### src/rtl/mac_out_packer.sv
// mac_out_packer: saturates signed MAC results to OUT_WIDTH lanes, packs LANES per word, queues words in a small FIFO.
// Optional build macro MAC_PACK_RELU_EN zeroes negative inputs before saturation.
module mac_out_packer #(
  parameter int IN_WIDTH   = 16,
  parameter int OUT_WIDTH  = 8,
  parameter int LANES      = 4,
  parameter int FIFO_DEPTH = 4
) (
  input  logic                          clk,
  input  logic                          arst_n_in,
  input  logic                          in_valid,
  output logic                          in_ready,
  input  logic signed [IN_WIDTH-1:0]    in_data,
  input  logic                          in_last,
  output logic                          out_valid,
  input  logic                          out_ready,
  output logic [LANES*OUT_WIDTH-1:0]    out_data,
  output logic [$clog2(LANES+1)-1:0]    out_count,
  output logic [15:0]                   sat_count
);
  localparam int WORD_W = LANES * OUT_WIDTH;
  localparam int CNT_W  = $clog2(LANES + 1);
  localparam int LANE_W = $clog2(LANES);
  localparam int PTR_W  = $clog2(FIFO_DEPTH);
  localparam int OCC_W  = $clog2(FIFO_DEPTH + 1);
  localparam logic signed [IN_WIDTH-1:0] SAT_MAX = IN_WIDTH'((1 << (OUT_WIDTH - 1)) - 1);
  localparam logic signed [IN_WIDTH-1:0] SAT_MIN = ~SAT_MAX;
  localparam logic [OUT_WIDTH-1:0] LANE_MAX = {1'b0, {(OUT_WIDTH - 1){1'b1}}};
  localparam logic [OUT_WIDTH-1:0] LANE_MIN = {1'b1, {(OUT_WIDTH - 1){1'b0}}};

  logic [LANE_W-1:0] lane_q, lane_d;
  logic [WORD_W-1:0] pack_q, pack_d;
  logic [15:0]       sat_cnt_q, sat_cnt_d;
  logic [PTR_W-1:0]  wr_ptr_q, wr_ptr_d, rd_ptr_q, rd_ptr_d;
  logic [OCC_W-1:0]  occ_q, occ_d;
  logic [WORD_W-1:0] data_mem_q [FIFO_DEPTH];
  logic [CNT_W-1:0]  cnt_mem_q  [FIFO_DEPTH];

  logic signed [IN_WIDTH-1:0] relu_val;
  logic [OUT_WIDTH-1:0] lane_val;
  logic                 clamped;
  logic                 xfer, word_done, pop;
  logic [WORD_W-1:0]    word_out;
  logic [CNT_W-1:0]     word_cnt;

  // Ready comes only from registered occupancy, never from the handshake inputs.
  assign in_ready  = (occ_q != OCC_W'(FIFO_DEPTH));
  assign out_valid = (occ_q != '0);
  assign xfer      = in_valid & in_ready;
  assign word_done = xfer & (in_last | (lane_q == LANE_W'(LANES - 1)));
  assign pop       = out_valid & out_ready;
  assign out_data  = out_valid ? data_mem_q[rd_ptr_q] : '0;
  assign out_count = out_valid ? cnt_mem_q[rd_ptr_q] : '0;
  assign sat_count = sat_cnt_q;

  always_comb begin
`ifdef MAC_PACK_RELU_EN
    relu_val = in_data[IN_WIDTH-1] ? '0 : in_data;
`else
    relu_val = in_data;
`endif
    clamped  = 1'b0;
    lane_val = relu_val[OUT_WIDTH-1:0];
    if (relu_val > SAT_MAX) begin
      lane_val = LANE_MAX;
      clamped  = 1'b1;
    end else if (relu_val < SAT_MIN) begin
      lane_val = LANE_MIN;
      clamped  = 1'b1;
    end
  end

  // Word as it looks with the current lane inserted; lanes above it are still zero.
  always_comb begin
    word_out = pack_q;
    for (int i = 0; i < LANES; i++) begin
      if (lane_q == LANE_W'(i)) word_out[i*OUT_WIDTH +: OUT_WIDTH] = lane_val;
    end
    word_cnt = CNT_W'(lane_q) + CNT_W'(1);
  end

  always_comb begin
    lane_d    = lane_q;
    pack_d    = pack_q;
    sat_cnt_d = sat_cnt_q;
    wr_ptr_d  = wr_ptr_q;
    rd_ptr_d  = rd_ptr_q;
    occ_d     = occ_q;
    if (xfer) begin
      if (word_done) begin
        lane_d = '0;
        pack_d = '0;
      end else begin
        lane_d = lane_q + LANE_W'(1);
        pack_d = word_out;
      end
      if (clamped && (sat_cnt_q != 16'hFFFF)) sat_cnt_d = sat_cnt_q + 16'd1;
    end
    if (word_done) wr_ptr_d = wr_ptr_q + PTR_W'(1);
    if (pop)       rd_ptr_d = rd_ptr_q + PTR_W'(1);
    case ({word_done, pop})
      2'b10:   occ_d = occ_q + OCC_W'(1);
      2'b01:   occ_d = occ_q - OCC_W'(1);
      default: occ_d = occ_q;
    endcase
  end

  always_ff @(posedge clk or negedge arst_n_in) begin
    if (!arst_n_in) begin
      lane_q    <= '0;
      pack_q    <= '0;
      sat_cnt_q <= '0;
      wr_ptr_q  <= '0;
      rd_ptr_q  <= '0;
      occ_q     <= '0;
      for (int i = 0; i < FIFO_DEPTH; i++) begin
        data_mem_q[i] <= '0;
        cnt_mem_q[i]  <= '0;
      end
    end else begin
      lane_q    <= lane_d;
      pack_q    <= pack_d;
      sat_cnt_q <= sat_cnt_d;
      wr_ptr_q  <= wr_ptr_d;
      rd_ptr_q  <= rd_ptr_d;
      occ_q     <= occ_d;
      if (word_done) begin
        data_mem_q[wr_ptr_q] <= word_out;
        cnt_mem_q[wr_ptr_q]  <= word_cnt;
      end
    end
  end

endmodule

### config.mk
export PLATFORM = ihp-sg13g2
export DESIGN_NAME = mac_out_packer
export DESIGN_NICKNAME = d
export VERILOG_FILES = /design/src/rtl/mac_out_packer.sv
export SDC_FILE = /design/constraint.sdc
export NUM_CORES = 1
export LEC_CHECK = 0
export BUFFER_PORTS_ARGS = -buffer_cell sg13g2_buf_1
export CORE_UTILIZATION = 40
export DETAILED_ROUTE_END_ITERATION = 8
export GPL_TIMING_DRIVEN = 1
export PLACE_DENSITY = 0.66
export SYNTH_ARGS = -nofsm -noshare
export SYNTH_HDL_FRONTEND = slang
export SYNTH_SLANG_ARGS = --single-unit
### constraint.sdc
create_clock -name clk -period 1.6 [get_ports clk]
set_clock_uncertainty 0.2 [all_clocks]
set_input_delay 0.48 -clock clk [delete_from_list [all_inputs] [get_ports clk]]
set_output_delay 0.48 -clock clk [all_outputs]
set_load 0.02 [all_outputs]
==> metrics, run 1 <==
Seq/Total Area, Yosys=55.9%; worst slack, placed=-0.352 ns; final core occ=51.0%; # nets final=1,073; initial antenna violation count=0; gr usage total=7.27%; class of the most critical setup path=reg2out; clock insertion delay at the later pin of the skew report=0.38 ns; # Taps=0; Initial Util=40.8%; critical-path cell list=buf_16, buf_16, mux4_1, nor2b_2, buf_8; Bufs on Longest Clock Path=3; CTS tree=built; Worst Path Max Fanout=7; final hold viol count=0; Yosys warning total=1; CP required=0.92 ns; drt pass-1 iters=4; synth top area cells=dfrbpq_1 56%, mux2_1 10%, mux4_1 7.7%; Sequential Power Share=47.0%; Fmax=528 MHz; Yosys reg bits=197; PortBufs=73; Vias=6,749; worst hold stages=1; Post-Place Cells=982; maxcap violations=0; first-pass GRT wire length=49,700 µm; Rel. slew slack=84.1%; Pleak=1480 nW; Top delay family on crit path=buffers and inverters; Sink Count=197; pins over their fanout limit=1; fin crit share=118%; Worst Setup Start Kind=flop; die area=58,900 µm²; Peak VDD IR=12.0 mV; Final Non-Filler Cells=1,055; clock power share=21.8%; Die Wd=243 µm; PnR worst setup slack=-0.294 ns; fin. max-slew vios=0; detailed placement HPWL=23,600 µm; critical-path cell with the highest stage delay=mux4_1; largest net degree at the start of global routing=17; worst endpoint data arrival time=1.21 ns; area grow syn2layout=25.0%; DRT iter0 DRCs=350; switch share=22.5%; Crit path top cell by count=buf_16; min Tclk post-route=1.89 ns; HP Start=pack_q[25]$_DFFE_PN0P_; CP peak stage delay=0.24 ns; antenna cells=0; failing checks=max-fanout violations, negative setup slack; crit path buf inv count=3; Yosys top cell by area=dfrbpq_1; CP Capture Type=output pin; global placement routability congestion=0.538; Wirelength per Cell=30.2 µm; CTS Buf Count=49; Worst path depth=5; Synth Instances=802; vias in the first global route=7,226; IO Pins=74; status=finished with violations; via-per-instance ratio=6.40; Post-Route WL=31,800 µm; H-Tree Depth=5; ratio of cells with drive above 1 in the final layout=22.9%; Slew @ Worst Pin=0.399 ns; gr ovfl total=0; placed cell area=19,000 µm²; RSZ-0062 raised after global routing=true; syn nets=823; most frequent cells in the layout=192 x dfrbpq_1, 115 x buf_1, 95 x mux2_1, 81 x buf_8, 80 x o21ai_1; drt drc=0; crit path from=rd_ptr_q[0]$_DFFE_PN0P_; clock-pin transition on the worst setup and hold timing paths=0.03 ns; Finish-stage setup viols=36; CTS Hold Bufs=0; Fillers=2,254; Design Area, Final=21,600 µm²; worst r2r path cells=10; most common cell after layout, fill and taps aside=dfrbpq_1; RR Startpoint=occ_q[1]$_DFFE_PN0P_; Row Count=54; Cell Int Power=0.0158 W; Pwr Density=946 nW/µm²; synthesized area per cell=21.5 µm²; Synth cell types=31; share of the synthesized area in the top cell type=55.9%; Core ar.=42,300 µm²; Post-Syn Area=17,300 µm²; Final ANT Viol Nets=0; combinational power share=31.2%; die height=243 µm; clk root buf=buf_8; Psw=0.00459 W; worst hold path class=reg2reg
-- metrics by stage --
step / total power [W] / TNS [ns] / hold WS (ns)
2_1_floorplan: 0.0131 / -1.37 / 0.0555
3_3_place_gp: 0.0148 / -34.64 / 0.0672
3_5_place_dp: 0.0149 / -41.82 / 0.0679
4_1_cts: 0.0199 / -10.94 / 0.0774
5_1_grt: 0.0213 / -12.43 / 0.0888
6_report: 0.0204 / -9.42 / 0.0757
-- layout make-up --
cell class | instances | area [µm²] | area share [%]
Clock buffer | 49 | 1500 | 6.97
Clock inverter | 5 | 27.2 | 0.126
Inverter | 33 | 192 | 0.891
Multi-Input combinational cell | 497 | 6680 | 30.9
Sequential cell | 197 | 9660 | 44.8
Timing Repair Buffer | 274 | 3520 | 16.3
-- synthesized netlist by cell type --
master / n
buf_1: 32
nor2_1: 8
nor4_1: 3
and4_1: 2
nor3_1: 10
a221oi_1: 31
and3_1: 2
a21oi_1: 49
or2_1: 2
buf_4: 16
dfrbpq_1: 197
a21o_1: 5
xnor2_1: 9
nand2b_1: 2
nand2_2: 1
xor2_1: 7
nor3_2: 1
a22oi_1: 1
mux2_1: 95
inv_1: 33
buf_8: 10
or3_2: 1
o21ai_1: 80
nand2_1: 68
buf_2: 17
nand3_1: 8
nor2_2: 1
mux4_1: 35
and2_1: 1
nor2b_1: 67
nand4_1: 8
-- power by group through the flow --
| stage | Sequential, W | Combinational (W) | Clock (W) |
|---|---|---|---|
| 5_1_grt | 0.00973 | 0.00681 | 0.00473 |
| 3_5_place_dp | 0.00963 | 0.00522 | 0 |
| 3_3_place_gp | 0.00960 | 0.00517 | 0 |
| 4_1_cts | 0.00960 | 0.00581 | 0.00450 |
| 6_report | 0.00959 | 0.00637 | 0.00446 |
| 2_1_floorplan | 0.00946 | 0.00364 | 0 |
-- final timing paths --
check / slack, ns / end
worst max-delay path: -0.29 / out_count[0]
worst min-delay path: 0.08 / pack_q[25]$_DFFE_PN0P_
worst max register to register: 0.08 / data_mem_q[117]$_DFFE_PN0P_
worst min register to register: 0.08 / pack_q[25]$_DFFE_PN0P_
max in group asynchronous: 0.63 / data_mem_q[41]$_DFFE_PN0P_
min in group asynchronous: 0.30 / sat_count[12]$_DFFE_PN0P_
-- sequential cells by signal, indices dropped and copies added (netlist names) --
name,flops
wr_ptr_q,2
pack_q,32
lane_q,2
occ_q,3
cnt_mem_q,12
data_mem_q,128
sat_count,16
rd_ptr_q,2
-- cell families (layout without fill, tap and decap cells) --
group / after synthesis / after routing / share of synthesized area (%)
flops: 197 / 197 / 55.9
simple gates: 185 / 185 / 9.24
compound gates: 166 / 166 / 9.82
mux: 130 / 130 / 17.7
buf+inv: 108 / 361 / 5.99
xor+xnor: 16 / 16 / 1.35
-- per-layer routing --
| metal | vias up | wire length [µm] | track usage, % |
|---|---|---|---|
| Metal4 | 0 | 626 | 0.0815 |
| Metal5 | - | 0 | 0 |
| Metal1 | 3547 | - | - |
| Metal3 | 95 | 14900 | 12.5 |
| Metal2 | 3107 | 16300 | 16.9 |
-- what timing repair did --
action                                  CTS  global route
endpoints found under the setup margin   39           141
resized for setup                        68            61
setup buffers                             5            16
pin swaps                                 3             6
Power figures use the tool's default switching activity.
==> run 2, diff against run 1 <==
--- a/config.mk
+++ b/config.mk
@@ -10,6 +10,7 @@
 export DETAILED_ROUTE_END_ITERATION = 8
 export GPL_TIMING_DRIVEN = 1
 export PLACE_DENSITY = 0.66
+export SETUP_SLACK_MARGIN = 0.5
 export SYNTH_ARGS = -nofsm -noshare
 export SYNTH_HDL_FRONTEND = slang
 export SYNTH_SLANG_ARGS = --single-unit
==> run 2 against run 1 <==
The flow still finishes with violations (max-fanout violations, negative setup slack). Count of clock-buffer cells in the layout is the same. Power grew 8.2%. Core utilization grew 7.2 points. Via count grew 7.4%. Die area is the same. Register-to-register slack lost 0.07 ns. Clock power is essentially flat. Global-route usage grew 0.69 points. Worst setup slack lost 0.034 ns. Hold slack is essentially flat. Wire length grew 13%. Critical path depth is the same. Largest cell class unchanged. Largest power group unchanged.
==> metrics, run 2 (same netlist as run 1, synthesis figures left out) <==
IO Pins=74 (unchanged); min Tclk post-route=1.93 ns (was 1.89 ns); fin crit share=120% (was 118%); Biggest register=data_mem_q (unchanged); CTS Hold Bufs=0 (unchanged); detailed placement HPWL=24,000 µm (was 23,600 µm); Worst Path Max Fanout=6 (was 7); worst hold path class=reg2reg (unchanged); drt drc=0 (unchanged); die area=58,900 µm² (unchanged); drt pass-1 iters=5 (was 4); Post-Route WL=36,000 µm (was 31,800 µm); first-pass GRT wire length=54,600 µm (was 49,700 µm); Peak VDD IR=25.2 mV (was 12.0 mV); Slew @ Worst Pin=0.457 ns (was 0.399 ns); Wirelength per Cell=32.5 µm (was 30.2 µm); class of the most critical setup path=reg2out (unchanged); max FFs per register=128 (unchanged); gr usage total=7.96% (was 7.27%); Die Wd=243 µm (unchanged); Bufs on Longest Clock Path=3 (unchanged); Final ANT Viol Nets=0 (unchanged); Crit path top cell by count=buf_8 (was buf_16); Pwr Density=896 nW/µm² (was 946 nW/µm²); CTS tree=built (unchanged); Fillers=1,959 (was 2,254); gr ovfl total=0 (unchanged); Rel. slew slack=81.8% (was 84.1%); antenna cells=0 (unchanged); most common cell after layout, fill and taps aside=dfrbpq_1 (unchanged); H-Tree Depth=5 (unchanged); Finish-stage setup viols=37 (was 36); via-per-instance ratio=6.54 (was 6.40); final core occ=58.2% (was 51.0%); clk root buf=buf_8 (unchanged); die height=243 µm (unchanged); clock insertion delay at the later pin of the skew report=0.38 ns (about the same); DRT iter0 DRCs=404 (was 350); placed cell area=19,500 µm² (was 19,000 µm²); PortBufs=73 (unchanged); status=finished with violations (unchanged); failing checks=max-fanout violations, negative setup slack (unchanged); Initial Util=40.8% (unchanged); Fmax=519 MHz (was 528 MHz); largest net degree at the start of global routing=17 (unchanged); final hold viol count=0 (unchanged); Row Count=54 (unchanged); Core ar.=42,300 µm² (unchanged); maxcap violations=0 (unchanged); global placement routability congestion=0.505 (was 0.538); fin. max-slew vios=0 (unchanged); critical-path cell with the highest stage delay=mux4_1 (unchanged); CP required=0.92 ns (about the same); area grow syn2layout=42.8% (was 25.0%); initial antenna violation count=0 (unchanged); critical-path cell list=buf_8, buf_8, mux4_1, nor2b_2, buf_8 (was buf_16, buf_16, mux4_1, nor2b_2, buf_8); CTS Buf Count=49 (unchanged); Sink Count=197 (unchanged); CP Capture Type=output pin (unchanged); CP peak stage delay=0.26 ns (was 0.24 ns); worst endpoint data arrival time=1.25 ns (was 1.21 ns); pins over their fanout limit=1 (unchanged); Vias=7,251 (was 6,749); Pleak=1390 nW (was 1480 nW); PnR worst setup slack=-0.328 ns (was -0.294 ns); multi-input logic area=7080 µm² (was 6680 µm²); Worst Setup Start Kind=flop (unchanged); RSZ-0062 raised after global routing=true (unchanged); Design Area, Final=24,600 µm² (was 21,600 µm²); clock-pin transition on the worst setup and hold timing paths=0.03 ns (about the same); ratio of cells with drive above 1 in the final layout=37.7% (was 22.9%); # nets final=1,126 (was 1,073); vias in the first global route=7,702 (was 7,226); Reg area=9690 µm² (was 9660 µm²); # Taps=0 (unchanged); Final Power=0.0221 W (was 0.0204 W); most frequent cells in the layout=175 x dfrbpq_1, 137 x buf_8, 100 x buf_1, 95 x mux2_1, 80 x o21ai_1 (was 192 x dfrbpq_1, 115 x buf_1, 95 x mux2_1, 81 x buf_8, 80 x o21ai_1)
run 2: cell count changes in the layout (fill, tap and decap cells not counted), sizes merged:
cell / previous run / this run
buf: 323 / 376
run 2: critical path, delay by kind of cell (launching register included):
family	cells	cell delay, ns
buffers and inverters	3	0.28
muxes	1	0.26
DFF	1	0.22
and+or+nand+nor	1	0.11
run 2: area by class of cell:
type                    count  area share (%)
repair buffers            327            24.9
flip-flops and latches    197            39.3
clock buffers              49            6.10
clock inverters             5           0.110
inverters                  33           0.883
multi-input cells         497            28.7
run 2: power by group:
| group | internal (W) | switching [W] |
|---|---|---|
| Sequential | 0.00900 | 0.000642 |
| Combinational | 0.00515 | 0.00281 |
| Clock | 0.00298 | 0.00151 |
run 2: through the flow:
stage,TNS (ns),cells,hold slack [ns],setup WS (ns)
finish,-9.82,1108,0.0761,-0.328
global route,-17.05,1108,0.0871,-0.406
CTS,-10.44,1091,0.0754,-0.342
detailed placement,-34.02,978,0.0689,-0.297
floorplan,0,802,0.0555,0.0460
global placement,-32.81,978,0.0660,-0.265
run 2: final timing paths:
| check | cells after the start | start | slack, ns | endpoint |
|---|---|---|---|---|
| worst max-delay path | 5 | rd_ptr_q[0]$_DFFE_PN0P_ | -0.33 | out_count[0] |
| worst min-delay path | 1 | pack_q[27]$_DFFE_PN0P_ | 0.08 | pack_q[27]$_DFFE_PN0P_ |
| worst max register to register | 9 | occ_q[2]$_DFFE_PN0P_ | 0.01 | data_mem_q[26]$_DFFE_PN0P_ |
| worst min register to register | 1 | pack_q[27]$_DFFE_PN0P_ | 0.08 | pack_q[27]$_DFFE_PN0P_ |
| max in group asynchronous | 4 | arst_n_in | 0.63 | data_mem_q[19]$_DFFE_PN0P_ |
| min in group asynchronous | 3 | arst_n_in | 0.27 | data_mem_q[28]$_DFFE_PN0P_ |
run 2: metal layers:
metal	vias to the layer above	wire length, µm	GRT usage (%)
Metal4	4	1190	0.0741
Metal3	198	15300	12.8
Metal1	3662	-	-
Metal2	3387	19400	19.7
Metal5	-	35	0
run 2: timing repair:
action / CTS / global route
endpoints found under the setup margin: 249 / 250
pin swaps: 54 / 16
setup buffers: 59 / 17
resized for setup: 290 / 49
cloned: 0 / 0
==> run 3, diff against run 2 <==
--- a/config.mk
+++ b/config.mk
@@ -6,11 +6,13 @@
 export NUM_CORES = 1
 export LEC_CHECK = 0
 export BUFFER_PORTS_ARGS = -buffer_cell sg13g2_buf_1
+export CORE_ASPECT_RATIO = 2
 export CORE_UTILIZATION = 40
 export DETAILED_ROUTE_END_ITERATION = 8
 export GPL_TIMING_DRIVEN = 1
-export PLACE_DENSITY = 0.66
+export PLACE_DENSITY = 0.65
 export SETUP_SLACK_MARGIN = 0.5
 export SYNTH_ARGS = -nofsm -noshare
 export SYNTH_HDL_FRONTEND = slang
 export SYNTH_SLANG_ARGS = --single-unit
+export TNS_END_PERCENT = 50
==> run 3 against run 2 <==
The flow still finishes with violations (max-fanout violations, negative setup slack). Combinational power is 9.5% lower. Global-route usage shrank 0.18 points. Critical endpoint is now out_data[23]. Sequential cell count unchanged. Register-to-register slack improved by 0.02 ns. Worst setup slack gained 0.087 ns. Highest routed layer is now Metal4. Sequential share of layout area fell by 0.24 points. Core utilization shrank 0.061 points. Die area is 1.5% higher. Hold slack got worse by 0.0034 ns.
==> metrics, run 3 (same netlist as run 1, synthesis figures left out) <==
fin crit share=115% (was 120%); status=finished with violations (unchanged); die area=59,800 µm² (was 58,900 µm²); initial antenna violation count=0 (unchanged); Rel. slew slack=86.4% (was 81.8%); Pwr Density=931 nW/µm² (was 896 nW/µm²); worst r2r path cells=8 (was 9); # nets final=1,119 (was 1,126); combinational power share=31.2% (was 36.0%); Fin Setup TNS=-6.99 ns (was -9.82 ns); Biggest register=data_mem_q (unchanged); CP required=0.92 ns (about the same); first-pass GRT wire length=52,600 µm (was 54,600 µm); IO Pins=74 (unchanged); Cell Int Power=0.0180 W (was 0.0171 W); Sequential Power Share=42.0% (was 43.6%); max FFs per register=128 (unchanged); largest net degree at the start of global routing=17 (unchanged); clock insertion delay at the later pin of the skew report=0.30 ns (was 0.38 ns); worst hold stages=1 (unchanged); Fmax=543 MHz (was 519 MHz); maxcap violations=0 (unchanged); CP Capture Type=output pin (unchanged); switch share=21.9% (was 22.5%); Vias=7,241 (was 7,251); min Tclk post-route=1.84 ns (was 1.93 ns); Wirelength per Cell=32.8 µm (was 32.5 µm); drt drc=0 (unchanged); hold endpoint=pack_q[26]$_DFFE_PN0P_ (was pack_q[27]$_DFFE_PN0P_); class of the most critical setup path=reg2out (unchanged); wl on Metal2=21,600 µm (was 19,400 µm); die height=329 µm (was 243 µm); Peak VDD IR=9.31 mV (was 25.2 mV); CTS tree=built (unchanged); clock power share=26.8% (was 20.3%); Initial Util=40.5% (was 40.8%); routed length on Metal4=1020 µm (was 1190 µm); detailed placement HPWL=24,900 µm (was 24,000 µm); pins over their fanout limit=1 (unchanged); Row Count=77 (was 54); global placement routability congestion=0.510 (was 0.505); # Taps=0 (unchanged); gr usage total=7.78% (was 7.96%); CTS Buf Count=49 (unchanged); worst endpoint data arrival time=1.16 ns (was 1.25 ns); H-Tree Depth=5 (unchanged); RR Startpoint=occ_q[2]$_DFFE_PN0P_ (unchanged); Worst Setup Start Kind=flop (unchanged); fin. max-slew vios=0 (unchanged); area grow syn2layout=43.6% (was 42.8%); PnR worst setup slack=-0.240 ns (was -0.328 ns); Post-Route WL=36,100 µm (was 36,000 µm); worst r2r dst=data_mem_q[27]$_DFFE_PN0P_ (was data_mem_q[26]$_DFFE_PN0P_); clk root buf=buf_16 (was buf_8); worst hold path class=reg2reg (unchanged); Bufs on Longest Clock Path=3 (unchanged); ratio of cells with drive above 1 in the final layout=35.6% (was 37.7%); RSZ-0062 raised after global routing=true (unchanged); Final ANT Viol Nets=0 (unchanged); Core ar.=42,600 µm² (was 42,300 µm²); final hold viol count=0 (unchanged); Die Wd=182 µm (was 243 µm); clock-pin transition on the worst setup and hold timing paths=0.02 ns (was 0.03 ns); Final Power=0.0231 W (was 0.0221 W); HP Start=pack_q[26]$_DFFE_PN0P_ (was pack_q[27]$_DFFE_PN0P_); DRT iter0 DRCs=433 (was 404); Slew @ Worst Pin=0.342 ns (was 0.457 ns); failing checks=max-fanout violations, negative setup slack (unchanged); Sink Count=197 (unchanged); most common cell after layout, fill and taps aside=dfrbpq_1 (unchanged); Pleak=1400 nW (was 1390 nW); flop-to-flop setup slack=0.03 ns (was 0.01 ns); Psw=0.00506 W (was 0.00497 W); PortBufs=73 (unchanged); drt pass-1 iters=5 (unchanged); via-per-instance ratio=6.58 (was 6.54); vias in the first global route=7,344 (was 7,702); Finish-stage setup viols=54 (was 37); Worst Path Max Fanout=8 (was 6); antenna cells=0 (unchanged); most frequent cells in the layout=177 x dfrbpq_1, 95 x mux2_1, 93 x buf_8, 90 x buf_16, 89 x buf_1 (was 175 x dfrbpq_1, 137 x buf_8, 100 x buf_1, 95 x mux2_1, 80 x o21ai_1); gr ovfl total=0 (unchanged); routed wl Metal3=13,600 µm (was 15,300 µm)
run 3: power by group through the flow:
stage | Clock, W | Combinational [W] | Sequential [W]
6_report | 0.00619 | 0.00720 | 0.00968
5_1_grt | 0.00645 | 0.00766 | 0.00982
4_1_cts | 0.00621 | 0.00669 | 0.00966
3_5_place_dp | 0 | 0.00552 | 0.00964
3_3_place_gp | 0 | 0.00547 | 0.00961
2_1_floorplan | 0 | 0.00409 | 0.00946
run 3: critical path, cell delays in order (launching register included):
cell and delay (ns):
dfrbpq_2 0.21, buf_16 0.10, buf_1 0.11, mux4_1 0.26, nor2b_2 0.10, buf_8 0.08
run 3: layer usage:
layer / up-vias / share of wire, % / global-route usage, %
Metal4: 0 / 2.8 / 0.0225
Metal1: 3666 / - / -
Metal3: 175 / 38 / 10.5
Metal2: 3400 / 60 / 21.9
Metal5: - / 0 / 0
run 3: worst max path at each step:
stage,start,end,slack [ns],depth (start not counted)
floorplan,in_data[12],data_mem_q[122]$_DFFE_PN0P_,0.05,7
global placement,in_data[14],data_mem_q[77]$_DFFE_PN0P_,-0.24,9
detailed placement,in_data[10],data_mem_q[45]$_DFFE_PN0P_,-0.27,9
CTS,rd_ptr_q[0]$_DFFE_PN0P_,out_data[18],-0.26,5
global route,rd_ptr_q[0]$_DFFE_PN0P_,out_data[17],-0.40,5
finish,rd_ptr_q[0]$_DFFE_PN0P_,out_data[23],-0.24,5
run 3: through the flow:
| step | hold slack, ns | worst slack (ns) | util [%] | cells | area (µm²) |
|---|---|---|---|---|---|
| after floorplan | 0.0555 | 0.0458 | - | 802 | 17700 |
| after global placement | 0.0657 | -0.242 | 45.8 | 1000 | 19500 |
| after detailed placement | 0.0677 | -0.268 | 45.8 | 1000 | 19500 |
| after CTS | 0.0750 | -0.260 | 55.0 | 1079 | 23400 |
| after global routing | 0.0870 | -0.397 | 58.2 | 1101 | 24800 |
| final | 0.0727 | -0.240 | 58.2 | 1101 | 24800 |
run 3: area by class of cell:
cell class | count | area, µm²
inverters | 33 | 181
multi-input cells | 497 | 6970
clock buffers | 49 | 2220
repair buffers | 320 | 5700
flip-flops and latches | 197 | 9690
clock inverters | 5 | 27.2
fillers | 2009 | 17800
run 3: what timing repair did:
| action | CTS | global route |
|---|---|---|
| hold buffers | 0 | 0 |
| pin swaps | 77 | 82 |
| endpoints found under the setup margin | 250 | 250 |
| setup buffers | 25 | 22 |
| resized for setup | 212 | 102 |
